[config.mk]
export PLATFORM = ihp-sg13g2
export DESIGN_NAME = cache_ctrl_nway
export DESIGN_NICKNAME = d
export VERILOG_FILES = /design/src/rtl/cache_ctrl_nway_pkg.sv /design/src/rtl/cache_ctrl_nway_plru.sv /design/src/rtl/cache_ctrl_nway.sv
export SDC_FILE = /design/constraint.sdc
export NUM_CORES = 1
export LEC_CHECK = 0
export ABC_AREA = 1
export BUFFER_PORTS_ARGS = -buffer_cell sg13g2_buf_2
export CORE_AREA = 18 18 81 84
export CTS_BUF_LIST = sg13g2_buf_4 sg13g2_buf_8 sg13g2_buf_16
export DETAILED_ROUTE_END_ITERATION = 7
export DIE_AREA = 0 0 99 102
export GPL_ROUTABILITY_DRIVEN = 0
export PLACE_DENSITY_LB_ADDON = 0.15
export SYNTH_ARGS = -nofsm -noshare
export SYNTH_HDL_FRONTEND = slang
export SYNTH_HIERARCHICAL = 1
export SYNTH_SLANG_ARGS = --single-unit
[constraint.sdc]
create_clock -name clk -period 1.1 [get_ports clk]
set_clock_uncertainty 0.1 [all_clocks]
set_input_delay 0.11 -clock clk [delete_from_list [all_inputs] [get_ports clk]]
set_output_delay 0.11 -clock clk [all_outputs]
set_load 0.05 [all_outputs]
[src/rtl/cache_ctrl_nway_pkg.sv]
// Shared types and tree pseudo-LRU helpers for the N-way cache controller.
// Helpers work on maximum-width vectors so any power-of-two way count up to 64 can use them.
package cache_types;

  typedef enum logic [1:0] {IDLE, CHECK, WB, FILL} state_e;

  localparam int MAX_WAYW = 6;
  localparam int MAX_BITS = (1 << MAX_WAYW) - 1;

  // Walk from the root, following each node bit toward the side it points at.
  function automatic logic [MAX_WAYW-1:0] plru_victim(input logic [MAX_BITS-1:0] bits,
                                                      input int wayw);
    int                  node;
    logic                b;
    logic [MAX_WAYW-1:0] way;
    node = 0;
    way  = '0;
    for (int lvl = 0; lvl < MAX_WAYW; lvl++) begin
      if (lvl < wayw) begin
        b    = bits[node[5:0]];
        way  = {way[MAX_WAYW-2:0], b};
        node = 2 * node + 1 + int'(b);
      end
    end
    return way;
  endfunction

  // Every node on the accessed way's path is made to point at the other subtree.
  function automatic logic [MAX_BITS-1:0] plru_update(input logic [MAX_BITS-1:0] bits,
                                                      input logic [MAX_WAYW-1:0] way,
                                                      input int wayw);
    int                  node;
    int                  sh;
    logic                b;
    logic [MAX_BITS-1:0] res;
    node = 0;
    res  = bits;
    for (int lvl = 0; lvl < MAX_WAYW; lvl++) begin
      if (lvl < wayw) begin
        sh              = wayw - 1 - lvl;
        b               = way[sh[2:0]];
        res[node[5:0]]  = ~b;
        node            = 2 * node + 1 + int'(b);
      end
    end
    return res;
  endfunction

endpackage

[src/rtl/cache_ctrl_nway_plru.sv]
// Combinational tree pseudo-LRU: victim selection and access update for one set.
module cache_plru
  import cache_types::*;
#(
  parameter int NWAYS = 4,
  parameter int WAYW  = $clog2(NWAYS)
) (
  input  logic [NWAYS-2:0] plru_in,
  input  logic [WAYW-1:0]  access_way,
  output logic [WAYW-1:0]  victim,
  output logic [NWAYS-2:0] plru_out
);

  logic [MAX_BITS-1:0] bits_ext;
  logic [MAX_BITS-1:0] bits_upd;
  logic [MAX_WAYW-1:0] way_ext;
  logic [MAX_WAYW-1:0] vic_full;
  logic                unused_hi;

  assign bits_ext  = MAX_BITS'(plru_in);
  assign way_ext   = MAX_WAYW'(access_way);
  assign vic_full  = plru_victim(bits_ext, WAYW);
  assign bits_upd  = plru_update(bits_ext, way_ext, WAYW);
  assign victim    = vic_full[WAYW-1:0];
  assign plru_out  = bits_upd[NWAYS-2:0];
  assign unused_hi = ^{vic_full, bits_upd};

endmodule

[src/rtl/cache_ctrl_nway.sv]
// Control FSM for an N-way set-associative write-back, write-allocate cache.
// Arrays live in the datapath; this block only raises their strobes and mux selects.
module cache_ctrl_nway
  import cache_types::*;
#(
  parameter int NWAYS = 4,
  parameter int WAYW  = $clog2(NWAYS)
) (
  input  logic             clk,
  input  logic             rst_n,
  input  logic             mem_read,
  input  logic             mem_write,
  output logic             mem_resp,
  input  logic [NWAYS-1:0] hit,
  input  logic [NWAYS-1:0] valid,
  input  logic [NWAYS-1:0] dirty,
  input  logic [NWAYS-2:0] plru_in,
  output logic [NWAYS-2:0] plru_out,
  output logic             load_lru,
  output logic [NWAYS-1:0] load_data,
  output logic [NWAYS-1:0] load_tag,
  output logic [NWAYS-1:0] load_valid,
  output logic [NWAYS-1:0] load_dirty,
  output logic             dirty_in,
  output logic             data_in_sel,
  output logic [WAYW-1:0]  way_sel,
  output logic             pmem_addr_sel,
  output logic             pmem_read,
  output logic             pmem_write,
  input  logic             pmem_resp
);

  state_e           state_q, state_d;
  logic [WAYW-1:0]  victim_q, victim_d;
  logic [WAYW-1:0]  hit_way, inv_way, plru_vic, victim;
  logic             hit_any, inv_any, req, is_write;
  logic [NWAYS-2:0] plru_upd;
  logic [NWAYS-1:0] hit_oh, vic_oh;
  logic             resp_q;

  cache_plru #(.NWAYS(NWAYS), .WAYW(WAYW)) u_plru (
    .plru_in    (plru_in),
    .access_way (hit_way),
    .victim     (plru_vic),
    .plru_out   (plru_upd)
  );

  // Descending scan so the lowest-index set bit wins.
  always_comb begin
    hit_way = '0;
    inv_way = '0;
    for (int i = NWAYS - 1; i >= 0; i--) begin
      if (hit[i])   hit_way = WAYW'(i);
      if (!valid[i]) inv_way = WAYW'(i);
    end
  end

  assign hit_any  = |hit;
  assign inv_any  = ~&valid;
  assign victim   = inv_any ? inv_way : plru_vic;
  assign req      = mem_read | mem_write;
  assign is_write = mem_write & ~mem_read;
  assign hit_oh   = NWAYS'(1) << hit_way;
  assign vic_oh   = NWAYS'(1) << victim_q;

  // NOTE: sequential state uses non-blocking assignments so every register samples pre-edge values.
  always_ff @(posedge clk or negedge rst_n) begin
    if (!rst_n) begin
      state_q  <= IDLE;
      victim_q <= '0;
      resp_q   <= 1'b0;
    end else begin
      state_q  <= state_d;
      victim_q <= victim_d;
      resp_q   <= mem_resp;
    end
  end

  // NOTE: every output and next-state gets a default first, so no path can infer a latch.
  always_comb begin
    state_d       = state_q;
    victim_d      = victim_q;
    mem_resp      = 1'b0;
    plru_out      = '0;
    load_lru      = 1'b0;
    load_data     = '0;
    load_tag      = '0;
    load_valid    = '0;
    load_dirty    = '0;
    dirty_in      = 1'b0;
    data_in_sel   = 1'b0;
    way_sel       = '0;
    pmem_addr_sel = 1'b0;
    pmem_read     = 1'b0;
    pmem_write    = 1'b0;
    unique case (state_q)
      IDLE: if (req) state_d = CHECK;
      CHECK: begin
        if (!req) begin
          state_d = IDLE;
        end else if (hit_any) begin
          mem_resp = 1'b1;
          way_sel  = hit_way;
          load_lru = 1'b1;
          plru_out = plru_upd;
          state_d  = IDLE;
          if (is_write) begin
            load_data  = hit_oh;
            load_dirty = hit_oh;
            dirty_in   = 1'b1;
          end
        end else begin
          victim_d = victim;
          state_d  = dirty[victim] ? WB : FILL;
        end
      end
      WB: begin
        pmem_write    = 1'b1;
        pmem_addr_sel = 1'b1;
        way_sel       = victim_q;
        if (pmem_resp) state_d = FILL;
      end
      FILL: begin
        pmem_read = 1'b1;
        if (pmem_resp) begin
          load_data   = vic_oh;
          load_tag    = vic_oh;
          load_valid  = vic_oh;
          load_dirty  = vic_oh;
          data_in_sel = 1'b1;
          state_d     = CHECK;
        end
      end
      default: state_d = IDLE;
    endcase
  end

  always_ff @(posedge clk) begin
    if (rst_n) begin
      assert ($onehot0(hit));
      assert (!(pmem_read && pmem_write));
      assert (!(mem_resp && resp_q));
    end
  end

endmodule

==> impl_metrics.toml, run 1 <==
[floorplan]
nWellTaps = 0
io_pins = 48
die_height_um = 102
core_sq_um = 4010
die_area_sq_um = 10100
row_count = 17
initial_core_util = 0.2511
chipWidth_um = 99

[synth]
synth-main-ff-cell = "dfrbpq_1"
synth_xor_xnor_area_share = 0
avgSynthCellArea_sq_um = 9.590
ys_warn_count = 4
synth.area.mux_share = 0
synth_compound_area_frac = 0.1153
synth-simple-area-share = 0.4667
synthCells = 105
seq_area_frac_synth = 0.1946
synth_cell_type_count = 18
ys_ff_latch = 4
synth_comb_area_leader = "simple AND/OR/NAND/NOR gates"
netlist_area_sq_um = 1007
synth_nets = 125

[sta]
tightest_slew_ps = 189.7
period_needed_ps = 1199
fmax_mhz = 834.1
hold_viol = 0
relSlewSlack = 0.9244
setup_tns_ps = -1052
rsz0062_at_grt = "true"
drv_slew = 0
layout_setup_ws_ps = -98.92
drv_fanout = 0
setup-violations-final = 22
min_period_over_period = 1.090

[setup_path]
crit_path_end = "load_data[1]"
crit_type = "reg2out"
rr_endpoint = "state_q[1]"
r2r-start = "state_q[1]"
worstPathMaxFanout = 5
reg2reg_depth = 8
worstSetupStartpointType = "flip-flop"
critical_path_arrival_ps = 990
r2r_slack_ps = 100
worst_setup_path_startpoint = "state_q[1]"
cp.required_ps = 890
endpoint_kind = "primary output"

[pwr]
ir_drop_v = 0.007911
p_clk_frac = 0.091
intPower_uw = 881.7
p_leak_nw = 143.5
power_frac_seq = 0.215
p_total_mw = 1.606
swShare = 0.4510
power.density_nw_per_um2 = 801.9
switching_power_uw = 724.5
p_comb_frac = 0.693

[routing]
avgRoutedWirePerCell_um = 19.39
metal2_length_um = 1870
metal4_wirelength_um = 14
vias = 784
routed_wl_um = 3355
drt_drc_violations_left = 0
drtIter0Drc = 29
wl_metal3_um = 1470
dr.max_layer_used = "Metal4"
dr.pass1.iters = 4
antenna_left = 0
via_per_inst = 4.532

[cts]
cts.sinks = 4
cts-hold-fix-buffers = 0
htreeDepth = 1
cts_tree = "done"
clkTransAtPathRegs_ps = 30
cts_buffers = 3
clk_latency_ps = 160
root_buffer = "buf_4"
clock_path_buffers = 2

[global_route]
antenna_found_initial = 0
grtUsageTotal = 0.04610
grt_overflow = 0
grt_pass1_wl_um = 5083
grt_max_degree = 7
grt_pass1_vias = 791

[status]
status = "complete, but fails checks"
violations = "setup timing"

[cells_and_area]
final_area_sq_um = 2003
n_antenna_cell = 0
n_fill_cell = 257
utilization = 0.4995
drive_gt1_frac = 0.5376
nets = 194
area_growth_pct = 98.92
final_cells = 173

[placed_design]
placed_area_sq_um = 1428
place_inst = 145
io_buffers = 47
place_hpwl_um = 2665

[worst_hold_path]
hp-class = "in2async"

[flow_run]
drv_cap = 0
[sequential cells by signal (all words and copies together), names as in the netlist]
register and count:
state_q 2, victim_q 2
[cells in the mapped netlist, types with 3 or more instances]
cell,n,area [sq um]
a21oi_1,5,45.36
nor3_1,4,36.29
buf_1,11,79.83
nor2_1,6,43.55
inv_1,20,108.9
nor2b_1,4,36.29
nor2_2,4,43.55
dfrbpq_1,4,196.0
o21ai_1,5,45.36
nand3_1,7,63.50
nand2_2,4,43.55
nand2_1,20,145.2
nand2b_1,3,27.22
[cell usage in the layout (no fill, tap or decap), types with 5 or more instances in the layout]
cell type,synthesis,final
inv_1,20,19
nand2_1,20,17
o21ai_1,5,5
nor2_2,4,6
buf_4,0,9
buf_1,11,17
buf_2,0,33
nand2_2,4,7
nand3_1,7,7
buf_8,0,19
[through the flow]
stage               setup slack (ps)  hold slack, ps
finish                        -98.92           47.33
global route                  -183.3           45.20
CTS                           -75.66           48.62
detailed placement             32.90           212.7
global placement               45.09           213.2
floorplan                     -593.4           107.0
[metal layers]
| layer | GRT usage | vias up |
|---|---|---|
| Metal1 | - | 445 |
| Metal2 | 0.1260 | 337 |
| Metal3 | 0.06466 | 2 |
| Metal4 | 0 | 0 |
| Metal5 | 0 | - |
[cell families after synthesis]
kind of cell / Yosys count
compound gates: 12
buf+inv: 35
flops: 4
simple gates: 54
[worst min path at each step]
| stage | from | endpoint | slack (ps) | cells past startpoint |
|---|---|---|---|---|
| after detailed placement | rst_n | victim_q[1] | 210 | 1 |
| after global placement | rst_n | victim_q[1] | 210 | 1 |
| after CTS | rst_n | state_q[0] | 50 | 1 |
| final | rst_n | state_q[0] | 50 | 1 |
| after global routing | rst_n | state_q[0] | 50 | 1 |
| after floorplan | rst_n | state_q[0] | 110 | 0 |
[critical path, stage by stage (launching register included)]
cell,delay [ps]
dfrbpq_2,210
nand2_2,60
nor2_2,90
inv_2,60
nor3_2,110
inv_1,60
o21ai_1,70
buf_4,180
[what timing repair did]
action / CTS / global route
setup buffers: 19 / 14
pin swaps: 7 / 8
resized for setup: 28 / 33
setup endpoints to repair: 20 / 28
hold endpoints to repair: 0 / 0
[power groups by stage]
stage          registers, mW  clock network (mW)  logic [mW]
2_1_floorplan          0.345                   0       0.601
3_3_place_gp           0.347                   0       0.786
3_5_place_dp           0.349                   0       0.790
4_1_cts                0.345               0.149       0.932
5_1_grt                0.355               0.161        1.19
6_report               0.346               0.147        1.11
[cell type report]
cell class,count,area (sq um),share of cell area
Sequential cell,4,199.6,0.09964
Multi-Input combinational cell,66,647.7,0.3234
Clock inverter,1,5.443,0.002717
Timing Repair Buffer,75,958.0,0.4783
Clock buffer,3,43.55,0.02174
Inverter,24,148.8,0.07428
Note: power is estimated with default switching activity, not from simulation.
==> run 2: changes to the inputs <==
--- a/config.mk
+++ b/config.mk
@@ -6,13 +6,14 @@
 export NUM_CORES = 1
 export LEC_CHECK = 0
 export ABC_AREA = 1
-export BUFFER_PORTS_ARGS = -buffer_cell sg13g2_buf_2
+export BUFFER_PORTS_ARGS = -buffer_cell sg13g2_buf_1
 export CORE_AREA = 18 18 81 84
 export CTS_BUF_LIST = sg13g2_buf_4 sg13g2_buf_8 sg13g2_buf_16
 export DETAILED_ROUTE_END_ITERATION = 7
 export DIE_AREA = 0 0 99 102
 export GPL_ROUTABILITY_DRIVEN = 0
 export PLACE_DENSITY_LB_ADDON = 0.15
+export SETUP_SLACK_MARGIN = 0.15
 export SYNTH_ARGS = -nofsm -noshare
 export SYNTH_HDL_FRONTEND = slang
 export SYNTH_HIERARCHICAL = 1
==> run 2 against run 1 <==
The flow still finishes with violations (setup timing); sequential power about the same; sequential share of layout area down 0.64 points; count of clock-buffer cells in the layout unchanged; setup slack got worse by 27 ps; routed wire length increased by 0.54%; non-clock buffer count increased by 1; first-iteration DRC count increased by 38%; via count grew 0.26%; maximum frequency is 2.2% lower; critical path depth up 1; largest cell class unchanged.
==> impl_metrics.toml, run 2 (same netlist as run 1, synthesis figures left out) <==
[status]
status = "complete, but fails checks"
violations = "setup timing"

[cts]
clock_path_buffers = 2
cts_tree = "done"
cts.sinks = 4
clkTransAtPathRegs_ps = 30
cts_buffers = 3
htreeDepth = 1
clk_latency_ps = 160
root_buffer = "buf_4"

[routing]
routed_wl_um = 3373
antenna_left = 0
drt_drc_violations_left = 0
drtIter0Drc = 40
via_per_inst = 4.517
vias = 786
avgRoutedWirePerCell_um = 19.39
dr.pass1.iters = 2

[flow_run]
drv_cap = 0

[floorplan]
row_count = 17
die_area_sq_um = 10100
io_pins = 48
initial_core_util = 0.2511
nWellTaps = 0
core_sq_um = 4010
die_height_um = 102
chipWidth_um = 99

[setup_path]
crit_type = "reg2out"
cp.required_ps = 890
endpoint_kind = "primary output"
worst_setup_path_startpoint = "state_q[1]"
r2r-start = "state_q[1]"
worstSetupStartpointType = "flip-flop"
worstPathMaxFanout = 4
critical_path_arrival_ps = 1020

[sta]
period_needed_ps = 1226
whs_ps = 88.75
setup-violations-final = 21
min_period_over_period = 1.114
layout_setup_ws_ps = -125.8
relSlewSlack = 0.9207
drv_slew = 0
drv_fanout = 0
hold_viol = 0
fmax_mhz = 815.8
tightest_slew_ps = 198.9
rsz0062_at_grt = "true"

[placed_design]
place_hpwl_um = 2657
io_buffers = 47
placed_area_sq_um = 1579
place_inst = 146
pre_cts_ws_ps = 10.32

[cells_and_area]
final_common_cell = "buf_1"
reg_top3 = "state_q: 2 flops, victim_q: 2 flops"
multi_input_area_sq_um = 647.7
final_cell_mix = "buf_1, buf_8, inv_1, nand2_1, buf_2"
nets = 195
utilization = 0.5290
seqCellArea_sq_um = 197.8
drive_gt1_frac = 0.4368
n_fill_cell = 246
n_antenna_cell = 0
final_cells = 174
final_area_sq_um = 2121
area_growth_pct = 110.6

[worst_hold_path]
hp-class = "in2async"

[pwr]
ir_drop_v = 0.005356
p_leak_nw = 141.0
power.density_nw_per_um2 = 849.9

[global_route]
antenna_found_initial = 0
grt_pass1_vias = 787
grt_pass1_wl_um = 4924
grt_overflow = 0
grt_max_degree = 7
grtUsageTotal = 0.04485
-- run 2: power breakdown --
part | switching (mW) | total, mW | internal, mW
Combinational | 0.662 | 1.31 | 0.649
Clock | 0.0447 | 0.147 | 0.102
Sequential | 0.0464 | 0.345 | 0.298
-- run 2: worst paths after layout --
check	endpoint	slack, ps	cells past startpoint
max	load_data[3]	-130	8
min	victim_q[0]	90	1
max reg2reg	state_q[1]	100	7
min reg2reg	victim_q[0]	260	2
max in group asynchronous	victim_q[1]	790	1
min in group clk	victim_q[1]	160	5
-- run 2: what timing repair did --
action	4_1_cts	5_1_grt
pin swaps	6	10
setup buffers	12	12
hold buffers	0	0
resized for setup	34	21
setup endpoints to repair	28	32
-- run 2: layer usage --
| metal | vias to the layer above | wire length, um | track usage |
|---|---|---|---|
| Metal3 | 4 | 1410 | 0.06726 |
| Metal5 | - | 0 | 0 |
| Metal2 | 335 | 1942 | 0.1171 |
| Metal4 | 0 | 20 | 0 |
| Metal1 | 447 | - | - |
-- run 2: critical path, stage by stage (launching register included) --
cell      delay [ps]
dfrbpq_2         210
nand2_2           60
nor2_2            90
inv_2             60
nor3_2           110
inv_1             60
o21ai_1           50
buf_2            130
buf_8             90
-- run 2: layout make-up --
class,instances,area share
Clock buffer,3,0.02053
Clock inverter,1,0.002566
Inverter,24,0.07015
Multi-Input combinational cell,66,0.3054
Sequential cell,4,0.09324
Timing Repair Buffer,76,0.5081
-- run 2: stage by stage --
step | total power, mW | TNS, ps
after detailed placement | 1.269 | 0
after global routing | 1.894 | -2841
after CTS | 1.601 | -854.8
after global placement | 1.266 | 0
final | 1.803 | -1232
after floorplan | 0.9747 | -4270
==> run 3: changes to the inputs <==
--- a/config.mk
+++ b/config.mk
@@ -6,7 +6,7 @@
 export NUM_CORES = 1
 export LEC_CHECK = 0
 export ABC_AREA = 1
-export BUFFER_PORTS_ARGS = -buffer_cell sg13g2_buf_1
+export BUFFER_PORTS_ARGS = -buffer_cell sg13g2_buf_2
 export CORE_AREA = 18 18 81 84
 export CTS_BUF_LIST = sg13g2_buf_4 sg13g2_buf_8 sg13g2_buf_16
 export DETAILED_ROUTE_END_ITERATION = 7
==> run 3 against run 2 <==
Maximum frequency increased by 0.93%; non-clock buffer count increased by 8; register-to-register slack got worse by 40 ps; final cell count increased by 4.6%; critical path depth decreased by 1; the run still ends with setup timing unresolved; die area unchanged; highest routed layer unchanged; sequential power increased by 2%; flip-flop and latch count unchanged; routed wire length increased by 6.4%.
==> impl_metrics.toml, run 3 (same netlist as run 1, synthesis figures left out) <==
[sta]
relSlewSlack = 0.9240
layout_setup_ws_ps = -114.5
drv_slew = 0
setup-violations-final = 25
hold_viol = 0
tightest_slew_ps = 190.5
drv_fanout = 0
rsz0062_at_grt = "true"
period_needed_ps = 1215
min_period_over_period = 1.104
fmax_mhz = 823.4

[global_route]
grt_busiest_layer = "Metal2"
metal3_usage = 0.06503
grtUsageTotal = 0.04912
grt_overflow = 0
grtUsagemetal2 = 0.1392
antenna_found_initial = 0
grt_max_degree = 7
grt_pass1_vias = 866
grt_pass1_wl_um = 5508
use_metal4 = 0

[routing]
routed_wl_um = 3588
drtIter0Drc = 51
dr.pass1.iters = 4
antenna_left = 0
via_per_inst = 4.582
vias = 834
avgRoutedWirePerCell_um = 19.71
drt_drc_violations_left = 0

[cells_and_area]
n_antenna_cell = 0
area_growth_pct = 126.3
utilization = 0.5683
n_fill_cell = 227
final_cells = 182
drive_gt1_frac = 0.5769
nets = 203
final_area_sq_um = 2279
final_common_cell = "buf_2"
reg_top3 = "state_q: 2 flops, victim_q: 2 flops"
final_cell_mix = "buf_2, buf_8, buf_1, inv_1, nand2_2"

[status]
status = "complete, but fails checks"
violations = "setup timing"

[cts]
clock_path_buffers = 2
clkTransAtPathRegs_ps = 30
cts_buffers = 3
cts.sinks = 4
cts_tree = "done"
root_buffer = "buf_4"
htreeDepth = 1
clk_latency_ps = 150

[floorplan]
initial_core_util = 0.2511
row_count = 17
core_sq_um = 4010
die_height_um = 102
die_area_sq_um = 10100
nWellTaps = 0
chipWidth_um = 99
io_pins = 48

[setup_path]
endpoint_kind = "primary output"
cp.required_ps = 890
crit_type = "reg2out"
worstSetupStartpointType = "flip-flop"
worstPathMaxFanout = 5
critical_path_arrival_ps = 1000

[pwr]
power.density_nw_per_um2 = 837.3
ir_drop_v = 0.01116
intPower_mw = 1.116
switching_power_uw = 791.8
p_clk_frac = 0.077
p_total_mw = 1.908
p_leak_nw = 137.2
swShare = 0.4149
power_frac_seq = 0.185
p_comb_frac = 0.738

[placed_design]
place_inst = 145
io_buffers = 47
pre_cts_ws_ps = 21.09
place_hpwl_um = 2647
placed_area_sq_um = 1428

[worst_hold_path]
hp-class = "in2async"

[flow_run]
drv_cap = 0
run 3: cell types whose count changed in the layout (fill, tap and decap cells not counted), moves of 2 or more:
cell	change
buf_1	-12
nand2_1	-7
nand2_2	+7
buf_2	+18
buf_4	+2
run 3: area by class of cell:
| cell class | instances | area, sq um | area share |
|---|---|---|---|
| clock buffers | 3 | 43.55 | 0.01911 |
| clock inverters | 1 | 5.443 | 0.002389 |
| inverters | 24 | 154.2 | 0.06768 |
| multi-input cells | 66 | 671.3 | 0.2946 |
| flip-flops and latches | 4 | 199.6 | 0.08758 |
| repair buffers | 84 | 1205 | 0.5287 |
run 3: through the flow:
step	TNS (ps)	hold WS (ps)
2_1_floorplan	-4270	107.0
3_3_place_gp	0	212.0
3_5_place_dp	0	210.9
4_1_cts	-693.3	46.04
5_1_grt	-3525	46.31
6_report	-1639	46.54
run 3: timing repair:
action / in CTS / in global routing
gates cloned: 0 / 0
resized for setup: 60 / 25
hold buffers: 0 / 0
setup endpoints to repair: 26 / 32
pin swaps: 14 / 10
setup buffers: 26 / 7
run 3: final timing paths:
kind                        startpoint             to  slack (ps)  cells past startpoint
setup reg to reg            state_q[0]    victim_q[0]          60                      8
min in group clk              valid[0]    victim_q[0]         120                      4
hold reg to reg            victim_q[0]    victim_q[0]         220                      2
max in group asynchronous        rst_n     state_q[0]         830                      1
hold / removal                   rst_n    victim_q[1]          50                      1
setup / recovery            state_q[1]  load_dirty[0]        -110                      7
run 3: critical path, cell delays in order (launching register included):
cell,delay [ps]
dfrbpq_2,210
nand2_2,70
nor2_2,80
buf_2,90
nand2_2,60
nor2_2,100
a21o_2,130
buf_8,100
run 3: routing by layer:
layer | vias up | routed length [um]
Metal5 | - | 0
Metal4 | 0 | 117
Metal3 | 18 | 1383
Metal2 | 353 | 2087
Metal1 | 463 | -
run 3: power by group through the flow:
stage / clock [mW] / combinational, mW / sequential [mW]
2_1_floorplan: 0 / 0.630 / 0.345
3_3_place_gp: 0 / 0.784 / 0.346
3_5_place_dp: 0 / 0.790 / 0.346
4_1_cts: 0.150 / 1.16 / 0.344
5_1_grt: 0.160 / 1.49 / 0.358
6_report: 0.147 / 1.41 / 0.353
